`src/rtl/serial_capture_arb.sv`:
```
// ---------------------------------------------------------------------------
// serial_capture_arb
//
// Two requesters compete for one serial capture channel. A round-robin
// arbiter grants one of them, which then shifts a WIDTH-bit frame in
// LSB-first on its i_a line. The completed frame is presented on o_a with
// o_valid until the consumer takes it with i_ready. If the granted
// requester withdraws its request mid-frame, the capture is abandoned and
// o_abort pulses for one cycle.
//
// Ports
//   i_clk    : sole clock, rising edge
//   i_rst    : asynchronous active-high reset
//   i_req    : [1:0] capture request per requester
//   i_a      : [1:0] serial data bit per requester
//   i_ready  : consumer accepts o_a when o_valid & i_ready
//   o_gnt    : [1:0] one-hot grant, nonzero only while capturing
//   o_a      : [WIDTH-1:0] last completed frame
//   o_src    : requester index that produced o_a
//   o_valid  : o_a holds a completed, unconsumed frame
//   o_abort  : one-cycle pulse when a capture is abandoned
// ---------------------------------------------------------------------------
module serial_capture_arb #(
    parameter int WIDTH = 8
) (
    input  logic             i_clk,
    input  logic             i_rst,
    input  logic [1:0]       i_req,
    input  logic [1:0]       i_a,
    input  logic             i_ready,
    output logic [1:0]       o_gnt,
    output logic [WIDTH-1:0] o_a,
    output logic             o_src,
    output logic             o_valid,
    output logic             o_abort
);

    localparam int CW = $clog2(WIDTH);
    localparam logic [CW-1:0] LAST_BIT = CW'(WIDTH - 1);

    typedef enum logic [1:0] {
        IDLE    = 2'd0,
        CAPTURE = 2'd1,
        HOLD    = 2'd2
    } state_t;

    state_t           state_r;
    logic [CW-1:0]    cnt_r;
    logic [WIDTH-1:0] shadow_r;
    logic             gidx_r;
    logic             ptr_r;

    logic             sel_s;
    logic [WIDTH-1:0] shadow_next_s;

    // Turn a requester index into its one-hot grant pattern.
    function automatic logic [1:0] onehot_grant(input logic idx);
        onehot_grant = idx ? 2'b10 : 2'b01;
    endfunction

    // Arbiter: a lone requester wins outright; a tie is broken by the pointer.
    always_comb begin
        case (i_req)
            2'b01:   sel_s = 1'b0;
            2'b10:   sel_s = 1'b1;
            default: sel_s = ptr_r;
        endcase
    end

    // Shadow word with the granted requester's current bit merged in at cnt.
    always_comb begin
        shadow_next_s        = shadow_r;
        shadow_next_s[cnt_r] = i_a[gidx_r];
    end

    // Capture FSM with registered grant, frame and status outputs.
    always_ff @(posedge i_clk or posedge i_rst) begin
        if (i_rst) begin
            state_r  <= IDLE;
            cnt_r    <= '0;
            shadow_r <= '0;
            gidx_r   <= 1'b0;
            ptr_r    <= 1'b0;
            o_gnt    <= 2'b00;
            o_a      <= '0;
            o_src    <= 1'b0;
            o_valid  <= 1'b0;
            o_abort  <= 1'b0;
        end else begin
            o_abort <= 1'b0;
            case (state_r)
                IDLE: begin
                    if (i_req != 2'b00) begin
                        state_r  <= CAPTURE;
                        gidx_r   <= sel_s;
                        ptr_r    <= ~sel_s;
                        o_gnt    <= onehot_grant(sel_s);
                        cnt_r    <= '0;
                        shadow_r <= '0;
                    end else begin
                        state_r  <= IDLE;
                    end
                end
                CAPTURE: begin
                    // Withdrawal wins over sampling, even on the last bit.
                    if (!i_req[gidx_r]) begin
                        state_r  <= IDLE;
                        o_gnt    <= 2'b00;
                        o_abort  <= 1'b1;
                        cnt_r    <= '0;
                        shadow_r <= '0;
                    end else if (cnt_r == LAST_BIT) begin
                        state_r  <= HOLD;
                        o_gnt    <= 2'b00;
                        o_a      <= shadow_next_s;
                        o_src    <= gidx_r;
                        o_valid  <= 1'b1;
                        cnt_r    <= '0;
                        shadow_r <= '0;
                    end else begin
                        shadow_r <= shadow_next_s;
                        cnt_r    <= cnt_r + CW'(1);
                    end
                end
                HOLD: begin
                    if (i_ready) begin
                        o_valid <= 1'b0;
                        state_r <= IDLE;
                    end else begin
                        state_r <= HOLD;
                    end
                end
                default: begin
                    state_r  <= IDLE;
                    o_gnt    <= 2'b00;
                    o_valid  <= 1'b0;
                    cnt_r    <= '0;
                    shadow_r <= '0;
                end
            endcase
        end
    end

endmodule

```
`config.mk`:
```
export PLATFORM = asap7
export DESIGN_NAME = serial_capture_arb
export DESIGN_NICKNAME = d
export VERILOG_FILES = /design/src/rtl/serial_capture_arb.sv
export SDC_FILE = /design/constraint.sdc
export NUM_CORES = 1
export LEC_CHECK = 0
export BUFFER_PORTS_ARGS = -buffer_cell BUFx2_ASAP7_75t_R
export CORE_MARGIN = 1.5
export CORE_UTILIZATION = 54
export CORNER = TC
export CTS_BUF_LIST = BUFx2_ASAP7_75t_R
export DETAILED_ROUTE_END_ITERATION = 10
export PLACE_DENSITY_LB_ADDON = 0.25
export SETUP_SLACK_MARGIN = 5.0
export SYNTH_ARGS = -nofsm -noshare
export SYNTH_HDL_FRONTEND = slang
export SYNTH_SLANG_ARGS = --single-unit
```
`constraint.sdc`:
```
# times in ps, capacitances in fF
create_clock -name i_clk -period 260 [get_ports i_clk]
set_clock_uncertainty 15 [all_clocks]
set_input_delay 26 -clock i_clk [delete_from_list [all_inputs] [get_ports i_clk]]
set_output_delay 26 -clock i_clk [all_outputs]
set_load 5 [all_outputs]
```
# Yosys cells after proc, flatten, opt, wreduce, memory -nomap -nowiden
# Cells that the tools add are included.
# W data, S select, Z words.
dict set report word_totals {
  ff_bits 28
  inputBits 7
  elab_cells 67
}
dict set report op_classes {
  n_addsub 1
  order_cmp 3
  eq_ne 10
  mux 32
  bitwise 3
  reduce_logical 8
}
# op count
set ops {}
lappend ops {{$mux W8} 3}
lappend ops {{$pmux W8 S3} 1}
lappend ops {{$mux W2} 7}
lappend ops {{$pmux W2 S3} 2}
lappend ops {{$mux W1} 11}
lappend ops {{$mux W3} 3}
lappend ops {{$pmux W3 S3} 1}
lappend ops {{$bwmux W8} 1}
lappend ops {{$ne A2 B2 Y1 const B} 4}
lappend ops {{$reduce_and A3 Y1} 2}
lappend ops {{$eq A2 B1 Y1 const B} 2}
lappend ops {{$eq A2 B2 Y1 const B} 2}
lappend ops {{$lt A3 B4 Y1 const B} 1}
lappend ops {{$reduce_and A2 Y1} 2}
lappend ops {{$reduce_and A4 Y1} 1}
lappend ops {{$add A3 B1 Y3 const B} 1}
lappend ops {{$demux W1 S3} 1}
lappend ops {{$eq A3 B3 Y1 const B} 1}
lappend ops {{$ge A3 B1 Y1 const B} 1}
lappend ops {{$ne A3 B3 Y1 const B} 1}
lappend ops {{$not A1 Y1} 3}
lappend ops {{$pmux W1 S3} 1}
lappend ops {{$logic_not A2 Y1} 1}
lappend ops {{$lt A1 B2 Y1 const B} 1}
lappend ops {{3 further kinds} 3}

# Longest topological paths before layout
# Gate-level depths: netlist (run 1).
dict set report depth {
  word_depth 8
  mapped_depth 6
}

# Worst setup path after synthesis (run 1)
# OpenSTA, ideal clock, no wires.
dict set report synth_path {
  path_kind {register to register}
  from {register gidx_r}
  to {register shadow_r[5]}
  setup_time_ps 20.5
  t_arrival_ps 220.0
  required_ps 224.5
  slack_ps 4.5
  path_stages_with_launch 7
  n_path_buf 2
  period_less_slack_ps 255.5
  path_cell_list {DFFASRHQNx1 > INVx1 > AO21x2 > BUFx6f > BUFx12f > AND4x2 > AO221x2}
}
dict set report synth_via {
  elab_chain_cells 6
}
# item line_no
set synth_lines {}
lappend synth_lines {{start, declared} 50} ;# logic gidx_r;
lappend synth_lines {{start signal, assigned} 95} ;# gidx_r <= sel_s;
lappend synth_lines {{$mux W1 (not written as such) (2 in series)} 73} ;# shadow_next_s[cnt_r] = i_a[gidx_r];
lappend synth_lines {{$bwmux W8} 73}
lappend synth_lines {{$mux W8} 112} ;# end else if (cnt_r == LAST_BIT) begin
lappend synth_lines {{$mux W8 (*)} 106} ;# if (!i_req[gidx_r]) begin
lappend synth_lines {{$pmux W8 S3 (*)} 91} ;# case (state_r)
lappend synth_lines {{end signal, assigned} 121} ;# shadow_r <= shadow_next_s;
lappend synth_lines {{end, declared} 49} ;# logic [WIDTH-1:0] shadow_r;
# Every way passes the cells marked *; elsewhere a longest branch is shown, timed or not. The select of a mux whose other input is x is not followed.
# A chain may end at the register's enable or synchronous reset.

# Worst setup path in the final report (run 1)
dict set report layout_path {
  from {register gidx_r}
  to {register shadow_r[3]}
}
# The elaborated chain is that of the path after synthesis.

==> results of run 1 <==
-- power by group through the flow --
stage	logic (mW)	registers [mW]	clock network (mW)
global route	0.257	0.139	0.0579
CTS	0.230	0.137	0.0551
finish	0.248	0.137	0.0536
floorplan	0.189	0.141	0
global placement	0.215	0.140	0
detailed placement	0.218	0.141	0
-- logic make-up after synthesis --
kind of cell / synth area share
flops: 0.436
simple gates: 0.217
other cells: 0.00186
compound gates: 0.232
buf+inv: 0.106
fa+ha+maj: 0.00622
-- metal layers --
layer | up-vias | GRT usage | wire (um)
M5 | 0 | 0.0192 | 11
M2 | 964 | 0.136 | 162
M7 | - | 0 | 0
M1 | 680 | - | -
M3 | 127 | 0.142 | 244
M4 | 16 | 0.0140 | 41
M6 | 0 | 0 | 0
-- metrics by stage --
step           hold slack (ps)  instance area [um^2]  setup TNS (ps)  std cells
6_report                  6.60                  28.9               0        275
5_1_grt                   6.79                  28.9           -1.84        275
4_1_cts                   5.85                  28.5               0        272
3_5_place_dp              38.3                  27.3          -0.470        258
3_3_place_gp              37.8                  27.3               0        258
2_1_floorplan             20.2                  24.6               0        190
-- layout make-up --
| class | count | area (um^2) |
|---|---|---|
| clock buffer | 3 | 0.219 |
| clock inverter | 1 | 0.0875 |
| fill | 208 | 11.6 |
| inverter | 29 | 1.28 |
| multi-input combinational | 97 | 10.9 |
| sequential | 27 | 10.2 |
| tap | 46 | 1.34 |
| tie | 27 | 1.18 |
| timing repair buffer | 45 | 3.69 |
-- sequential cells by signal (all words and copies together), names as in the netlist --
signal,cells
o_a,8
shadow_r,7
cnt_r,3
o_gnt,2
state_r,2
gidx_r,1
o_abort,1
o_src,1
o_valid,1
ptr_r,1
-- worst min-delay path by stage --
stage,startpoint,end,cells past startpoint
after floorplan,i_ready,state_r[1]$_DFFE_PP0P_,2
after global placement,i_ready,state_r[1]$_DFFE_PP0P_,3
after detailed placement,i_ready,state_r[1]$_DFFE_PP0P_,3
after CTS,i_req[0],gidx_r$_DFFE_PP0P_,5
after global routing,i_a[1],o_a[6]$_DFFE_PP0P_,4
final,i_req[0],gidx_r$_DFFE_PP0P_,5
-- worst max-delay path: stages, from the launching register on --
cell and delay (ps):
DFFASRHQNx1 84, AND2x4 30, AO21x2 37, BUFx6f 24, AO32x1 31, AO32x1 32
-- what timing repair did --
action	4_1_cts	5_1_grt
cloned	1	0
gates resized for setup	1	5
setup buffers	1	3
endpoints found under the hold margin	33	0
pin swaps	0	3
hold buffers	8	0
setup endpoints to repair	11	7
-- Yosys cell counts, drive strengths merged --
cell type	count	area (um^2)
MAJ	1	0.146
AO22	1	0.146
AOI21	9	1.05
OAI21	4	0.467
OA211	3	0.350
OA21	5	0.510
AO31	3	0.700
AO21	7	0.627
AND3	14	1.22
DFFASRHQN	27	10.2
INV	29	1.27
TIEHI	1	0.0437
AO32	6	0.700
AO221	3	0.467
AND4	11	1.21
NAND3	1	0.160
NAND2	4	0.350
AND2	6	0.583
BUF	11	1.22
AND5	3	0.350
OR2	2	0.175
NOR2	3	0.262
OR3	7	0.612
NOR3	1	0.160
OA31	2	0.437
==> impl_metrics.py, run 1 <==
metrics = {
    "run_status": {
        "outcome": "finished, final reports clean",
    },
    "sta": {
        "setup_ws_ps": 4.37,
        "tightest_slew_ps": 83.6,
        "hold_viol": 0,
        "max_freq_mhz": 3910,
        "relSlewSlack": 0.739,
        "maxSlewViolCount": 0,
        "grt_setup_unrepaired": "true",
        "fin_crit_ps": 256,
        "setup_viol": 0,
        "period_share": 0.983,
    },
    "floorplanning": {
        "initial_core_util": 0.578,
        "rows": 23,
        "die_x_um": 9.59,
        "num_io_pins": 20,
        "core-area_um2": 40.6,
        "die_area_um2": 92.0,
        "die_h_um": 9.59,
    },
    "worst_setup_path": {
        "crit_type": "reg2reg",
        "r2r_start": "gidx_r$_DFFE_PP0P_",
        "cp-endpoint": "shadow_r[3]$_DFFE_PP0P_",
        "rr_worst_depth": 5,
        "rrSetupSlack_ps": 4,
        "arrival_ps": 292,
        "cp.required_ps": 297,
        "startpoint": "gidx_r$_DFFE_PP0P_",
        "critPathMaxFanout": 7,
        "reg2reg_to": "shadow_r[3]$_DFFE_PP0P_",
        "end_kind": "flip-flop",
        "start_kind": "flip-flop",
    },
    "power": {
        "power_frac_comb": 0.566,
        "switching_share": 0.442,
        "p_int_uw": 245,
        "switching_power_uw": 194,
        "finalPower_uw": 439,
        "max-vdd-ir-drop_mv": 4.25,
        "power_density_mw_per_mm2": 15200,
        "p_leak_nw": 22.3,
        "clockPowerShare": 0.122,
        "seqPwrFrac": 0.312,
    },
    "drt": {
        "post_drt_wl_per_cell_um": 1.67,
        "drt.antenna.violating_nets": 0,
        "viasPerCell": 6.50,
        "vias": 1787,
        "drtIter0Drc": 56,
        "drt-total-wl_um": 460,
        "drc_errors": 0,
        "dr.pass1.iters": 4,
    },
    "logic_synthesis": {
        "synth-seq-area-share": 0.436,
        "synth_cells": 164,
        "syn_avg_cell_area_um2": 0.143,
        "yosysWarnings": 1,
        "synth_area_um2": 23.5,
        "ys_ff_latch": 27,
        "ys_types": 33,
    },
    "grt": {
        "gr-total-overflow": 0,
        "grt_pass1_wl_um": 763,
        "grtUsageTotal": 0.0643,
        "grt_max_degree": 28,
        "grt_pass1_vias": 1700,
    },
    "final_layout": {
        "mostFrequentLayoutCells": "BUFx2 (30), INVx1 (28), DFFASRHQNx1 (27), TIEHIx1 (27), BUFx3 (15)",
        "fin_util": 0.713,
        "drive_gt1_frac": 0.362,
        "diodes": 0,
        "fin_nets": 237,
        "areaGrowthSynthToFinish_pct": 23.4,
        "layout_commonest_cell": "BUFx2",
    },
    "placed_design": {
        "io_buffers": 19,
        "dp_hpwl_um": 328,
        "gp_congestion": 0.487,
        "place_ws_ps": -0.470,
    },
    "clock_network": {
        "clock-sinks": 27,
        "clk_pin_slew_ps": 50,
        "clockRootBuffer": "BUFx2",
        "clk_path_buf_depth": 2,
        "cts_buffers": 3,
        "cts_tree": "done",
        "insertion_delay_ps": 54,
        "htreeDepth": 1,
    },
    "job": {
        "max_cap_violations": 0,
    },
    "hold_path": {
        "hp-class": "in2reg",
    },
}
(Power assumes the default switching activity.)
==> run 2, diff against run 1 <==
--- a/config.mk
+++ b/config.mk
@@ -5,6 +5,7 @@
 export SDC_FILE = /design/constraint.sdc
 export NUM_CORES = 1
 export LEC_CHECK = 0
+export ABC_AREA = 1
 export BUFFER_PORTS_ARGS = -buffer_cell BUFx2_ASAP7_75t_R
 export CORE_MARGIN = 1.5
 export CORE_UTILIZATION = 54
==> run 2 against run 1 <==
- cell count increased by 1.1%
- setup slack improved by 7.3 ps
- worst hold slack improved by 2.0 ps
- clock power decreased by 3%
- global-route usage decreased by 0.60 points
- die area increased by 0.63%
- synthesized cell count increased by 3.0%
- sequential share of layout area increased by 0.41 points
- sequential power about the same
- via count decreased by 11%
- flip-flop and latch count unchanged
==> impl_metrics.py, run 2 <==
metrics = {
    "worst_setup_path": {
        "start_kind": "flip-flop",
        "end_kind": "flip-flop",
        "crit_type": "reg2reg",
        "critPathMaxFanout": 11,
        "arrival_ps": 266,
        "rrSetupSlack_ps": 12,
        "cp.required_ps": 277,
    },
    "logic_synthesis": {
        "synth.most_common_cell": "OAI21x1",
        "synth_area_um2": 23.7,
        "synth_ff_type": "DFFASRHQNx1",
        "yosysWarnings": 1,
        "synth-async-reset-ratio": 1.00,
        "syn_avg_cell_area_um2": 0.140,
        "ys_top_cells_by_count": "OAI21x1 (44), INVx1 (32), DFFASRHQNx1 (27)",
        "synthTopCellsByArea": "DFFASRHQNx1 (43%), OAI21x1 (22%), NAND2x1 (7.8%), INVx1 (5.9%), AOI21x1 (3.4%)",
        "yosysTopAreaCell": "DFFASRHQNx1",
        "ys_types": 24,
        "ys_ff_latch": 27,
        "synth_cells": 169,
        "synth-seq-area-share": 0.432,
        "synth_top_area_frac": 0.432,
    },
    "grt": {
        "grt_max_degree": 28,
        "grt_pass1_wl_um": 677,
        "gr-total-overflow": 0,
        "grt_pass1_vias": 1422,
        "grtUsageTotal": 0.0584,
    },
    "sta": {
        "maxSlewViolCount": 0,
        "hold_viol": 0,
        "setup_tns_ps": 0,
        "whs_ps": 8.58,
        "tightest_slew_ps": 86.3,
        "setup_viol": 0,
        "period_share": 0.955,
        "fin_crit_ps": 248,
        "max_freq_mhz": 4030,
        "relSlewSlack": 0.730,
        "grt_setup_unrepaired": "true",
    },
    "clock_network": {
        "clk_pin_slew_ps": 46,
        "cts_tree": "done",
        "insertion_delay_ps": 52,
        "post_cts_resized": 0,
        "htreeDepth": 1,
        "clock-sinks": 27,
        "cts_buffers": 3,
        "clockRootBuffer": "BUFx2",
        "clk_path_buf_depth": 2,
    },
    "job": {
        "max_cap_violations": 0,
    },
    "final_layout": {
        "layout_commonest_cell": "OAI21x1",
        "drive_gt1_frac": 0.257,
        "fin_util": 0.670,
        "areaGrowthSynthToFinish_pct": 20.8,
        "top_register": "o_a",
        "fin_nets": 238,
        "diodes": 0,
        "biggestRegsByFlops": "o_a: 8 flops, shadow_r: 7 flops, cnt_r: 3 flops",
        "largest_register_ffs": 8,
        "mostFrequentLayoutCells": "OAI21x1 (44), INVx1 (32), BUFx2 (29)",
        "nFillCells": 219,
    },
    "hold_path": {
        "hp-class": "in2reg",
    },
    "drt": {
        "m4_length_um": 30,
        "wl_m3_um": 216,
        "viasPerCell": 5.72,
        "drc_errors": 0,
        "drt-total-wl_um": 411,
        "dr.pass1.iters": 2,
        "drtIter0Drc": 39,
        "vias": 1589,
        "m2_length_um": 152,
        "drt.antenna.violating_nets": 0,
        "post_drt_wl_per_cell_um": 1.48,
    },
    "power": {
        "power_density_mw_per_mm2": 14700,
        "max-vdd-ir-drop_mv": 3.57,
        "p_leak_nw": 20.5,
    },
    "floorplanning": {
        "num_io_pins": 20,
        "die_x_um": 9.62,
        "die_area_um2": 92.6,
        "rows": 24,
        "die_h_um": 9.62,
        "core-area_um2": 42.7,
        "initial_core_util": 0.555,
    },
    "run_status": {
        "outcome": "finished, final reports clean",
    },
    "placed_design": {
        "dp_hpwl_um": 329,
        "gp_congestion": 0.483,
        "io_buffers": 19,
    },
}
[run 2: what timing repair did]
action	4_1_cts	5_1_grt
setup buffers	0	2
setup endpoints to repair	0	12
hold buffers	5	1
hold endpoints to repair	32	1
[run 2: worst max-delay path, stage by stage (launching register included)]
cell,delay (ps)
DFFASRHQNx1,74
INVx2,24
NAND2x2,15
AOI21x1,36
NAND2x2,38
OAI21x1,23
[run 2: stage by stage]
step / worst slack [ps] / std cells / power, mW / area [um^2]
2_1_floorplan: 16.3 / 195 / 0.328 / 24.8
3_3_place_gp: 15.1 / 266 / 0.358 / 27.6
3_5_place_dp: 11.4 / 266 / 0.361 / 27.6
4_1_cts: 7.84 / 275 / 0.412 / 28.3
5_1_grt: 2.66 / 278 / 0.437 / 28.6
6_report: 11.6 / 278 / 0.419 / 28.6
[run 2: kinds of logic (layout without fill, tap and decap cells)]
group,Yosys count,after routing,synth area share
compound gates,56,56,0.273
flops,27,27,0.432
simple gates,41,41,0.175
other cells,1,27,0.00185
fa+ha+maj,1,1,0.00554
buf+inv,43,78,0.111
[run 2: layout make-up]
type	instances	area, um^2	share of cell area
Tie cell	27	1.18	0.0413
Timing Repair Buffer	39	3.16	0.111
Inverter	35	1.57	0.0550
Sequential cell	27	10.2	0.358
Tap cell	48	1.40	0.0489
Clock buffer	4	0.292	0.0102
Multi-Input combinational cell	98	10.8	0.376
[run 2: path summary, 6_finish.rpt]
kind                                                 to              startpoint  cells past startpoint
worst min-delay path             state_r[1]$_DFFE_PP0P_                 i_ready                      5
worst max register to register       o_a[2]$_DFFE_PP0P_  state_r[0]$_DFFE_PP0P_                      5
min in group asynchronous            o_a[7]$_DFFE_PP0P_                   i_rst                      5
worst min register to register     o_gnt[0]$_DFFE_PP0P_    o_gnt[0]$_DFFE_PP0P_                      1
worst max-delay path                 o_a[2]$_DFFE_PP0P_  state_r[0]$_DFFE_PP0P_                      5
max in group asynchronous       shadow_r[2]$_DFFE_PP0P_                   i_rst                      5
[run 2: power by group]
part	total, mW	switching, mW	leakage (nW)	internal (mW)
clock network	0.0522	0.0364	0.273	0.0158
registers	0.134	0.0201	4.00	0.114
logic	0.233	0.147	16.2	0.0860
total	0.419	0.204	20.5	0.216
[run 2: per-layer routing]
metal  part of all wire  GRT usage
M5                0.027     0.0165
M6                    0          0
M4                0.073     0.0118
M2                 0.37      0.137
M7                    0          0
M3                 0.53      0.117
==> run 3, diff against run 2 <==
--- a/config.mk
+++ b/config.mk
@@ -8,7 +8,7 @@
 export ABC_AREA = 1
 export BUFFER_PORTS_ARGS = -buffer_cell BUFx2_ASAP7_75t_R
 export CORE_MARGIN = 1.5
-export CORE_UTILIZATION = 54
+export CORE_UTILIZATION = 60
 export CORNER = TC
 export CTS_BUF_LIST = BUFx2_ASAP7_75t_R
 export DETAILED_ROUTE_END_ITERATION = 10
==> constraint.sdc (replaced) <==
# times in ps, capacitances in fF
create_clock -name i_clk -period 240 [get_ports i_clk]
set_clock_uncertainty 15 [all_clocks]
set_input_delay 24 -clock i_clk [delete_from_list [all_inputs] [get_ports i_clk]]
set_output_delay 24 -clock i_clk [all_outputs]
set_load 5 [all_outputs]
==> run 3 against run 2 <==
- register-to-register slack got worse by 5 ps
- total power rose by 15%
- routed wire length fell by 0.73%
- critical path depth rose by 3
- clock-buffer cell count did not move
- die area fell by 6.9%
- sequential share of layout area fell by 1.1 points
- highest routed layer unchanged
==> impl_metrics.py, run 3 (same netlist as run 2, synthesis figures left out) <==
metrics = {
    "sta": {
        "period_share": 0.971,
        "setup_viol": 0,
        "setup_ws_ps": 6.87,
        "grt_setup_unrepaired": "true",
        "hold_viol": 0,
        "setup_tns_ps": 0,
        "max_freq_mhz": 4290,
        "maxSlewViolCount": 0,
        "whs_ps": 10.7,
        "fin_crit_ps": 233,
        "relSlewSlack": 0.739,
        "tightest_slew_ps": 83.6,
    },
    "drt": {
        "m2_length_um": 146,
        "wl_m3_um": 210,
        "drt-total-wl_um": 408,
        "post_drt_wl_per_cell_um": 1.45,
        "drtIter0Drc": 36,
        "vias": 1636,
        "m4_length_um": 42,
        "drt.antenna.violating_nets": 0,
        "dr.pass1.iters": 3,
        "viasPerCell": 5.80,
        "drc_errors": 0,
    },
    "final_layout": {
        "biggestRegsByFlops": "o_a: 8 flops, shadow_r: 7 flops, cnt_r: 3 flops",
        "mostFrequentLayoutCells": "OAI21x1 (44), INVx1 (32), BUFx2 (29)",
        "nFillCells": 185,
        "drive_gt1_frac": 0.282,
        "layout_commonest_cell": "OAI21x1",
        "diodes": 0,
        "largest_register_ffs": 8,
        "final_cells": 282,
        "multi_input_area_um2": 10.9,
        "top_register": "o_a",
        "fin_util": 0.793,
        "areaGrowthSynthToFinish_pct": 24.6,
        "ff_latch_area_um2": 10.2,
        "final_cell_area_um2": 29.5,
        "fin_nets": 246,
    },
    "floorplanning": {
        "rows": 22,
        "core-area_um2": 37.2,
        "die_h_um": 9.28,
        "initial_core_util": 0.636,
        "die_area_um2": 86.1,
        "die_x_um": 9.28,
        "num_io_pins": 20,
    },
    "clock_network": {
        "cts_buffers": 3,
        "clock-sinks": 27,
        "cts_tree": "done",
        "htreeDepth": 1,
        "clk_path_buf_depth": 2,
        "insertion_delay_ps": 51,
        "clk_pin_slew_ps": 42,
        "clockRootBuffer": "BUFx2",
    },
    "power": {
        "p_leak_nw": 22.4,
        "power_density_mw_per_mm2": 16300,
        "max-vdd-ir-drop_mv": 6.31,
        "finalPower_uw": 482,
    },
    "grt": {
        "grtUsageTotal": 0.0590,
        "gr-total-overflow": 0,
        "grt_pass1_vias": 1556,
        "grt_max_degree": 28,
        "grt_pass1_wl_um": 683,
    },
    "worst_setup_path": {
        "critPathMaxFanout": 5,
        "start_kind": "flip-flop",
        "arrival_ps": 254,
        "cpPeakStageDelay_ps": 69,
        "end_kind": "flip-flop",
        "cp.required_ps": 260,
        "crit_chain": "BUFx3 -> INVx2 -> NAND2x1 -> AOI21x1 -> BUFx6f -> BUFx3 -> AOI21x1 -> OAI21x1",
        "cp_slowest_cell": "DFFASRHQNx1",
        "crit_type": "reg2reg",
    },
    "job": {
        "max_cap_violations": 0,
    },
    "placed_design": {
        "place_area_um2": 28.1,
        "gp_congestion": 0.486,
        "dp_hpwl_um": 324,
        "placedCellCount": 266,
        "place_ws_ps": 1.37,
        "io_buffers": 19,
    },
    "hold_path": {
        "hp-class": "in2reg",
    },
    "run_status": {
        "outcome": "finished, final reports clean",
    },
}
==> run 3: changes by cell type in the layout (fill, tap and decap cells not counted) <==
cell,previous run,this run
BUFx3,12,15
INVx2,3,2
BUFx6f,2,6
INVx3,0,1
NAND2x2,4,5
==> run 3: timing repair <==
item | 4_1_cts | 5_1_grt
pin swaps | 1 | 6
setup buffers | 3 | 2
gates cloned | 0 | 1
hold endpoints to repair | 32 | 0
hold buffers | 6 | 0
endpoints found under the setup margin | 14 | 21
resized for setup | 0 | 2
==> run 3: critical path, delay by kind of cell, from the launching register on <==
kind / cells / cell delay, ps
buffers and inverters: 4 / 79
DFF: 1 / 69
AOI/OAI and AO/OA: 3 / 44
and+or+nand+nor: 1 / 9
==> run 3: layout make-up <==
cell class | instances | area share
multi-input combinational | 99 | 0.370
sequential | 27 | 0.347
timing repair buffer | 46 | 0.136
inverter | 35 | 0.0539
tap | 44 | 0.0435
tie | 27 | 0.0400
clock buffer | 4 | 0.00989
==> run 3: layer usage <==
layer	track usage	share of wire
M7	0	0
M6	0	0
M5	0.0131	0.022
M4	0.0145	0.10
M3	0.122	0.51
M2	0.135	0.36
==> run 3: worst paths after layout <==
path                                       from                endpoint  slack (ps)  cells after the start
min in group asynchronous                 i_rst       o_abort$_DFF_PP0_          14                      5
hold / removal                          i_ready  state_r[1]$_DFFE_PP0P_          11                      5
max in group asynchronous                 i_rst      o_a[4]$_DFFE_PP0P_         165                      5
setup reg to reg             gidx_r$_DFFE_PP0P_    o_gnt[1]$_DFFE_PP0P_           7                      8
hold reg to reg            o_gnt[0]$_DFFE_PP0P_    o_gnt[0]$_DFFE_PP0P_          40                      1
setup / recovery             gidx_r$_DFFE_PP0P_    o_gnt[1]$_DFFE_PP0P_           7                      8
==> run 3: power by group <==
| group | leakage, nW | switching (mW) | total (mW) | internal [mW] |
|---|---|---|---|---|
| sequential | 4.00 | 0.0159 | 0.139 | 0.123 |
| clock | 0.273 | 0.0378 | 0.0549 | 0.0171 |
| combinational | 18.2 | 0.174 | 0.288 | 0.114 |
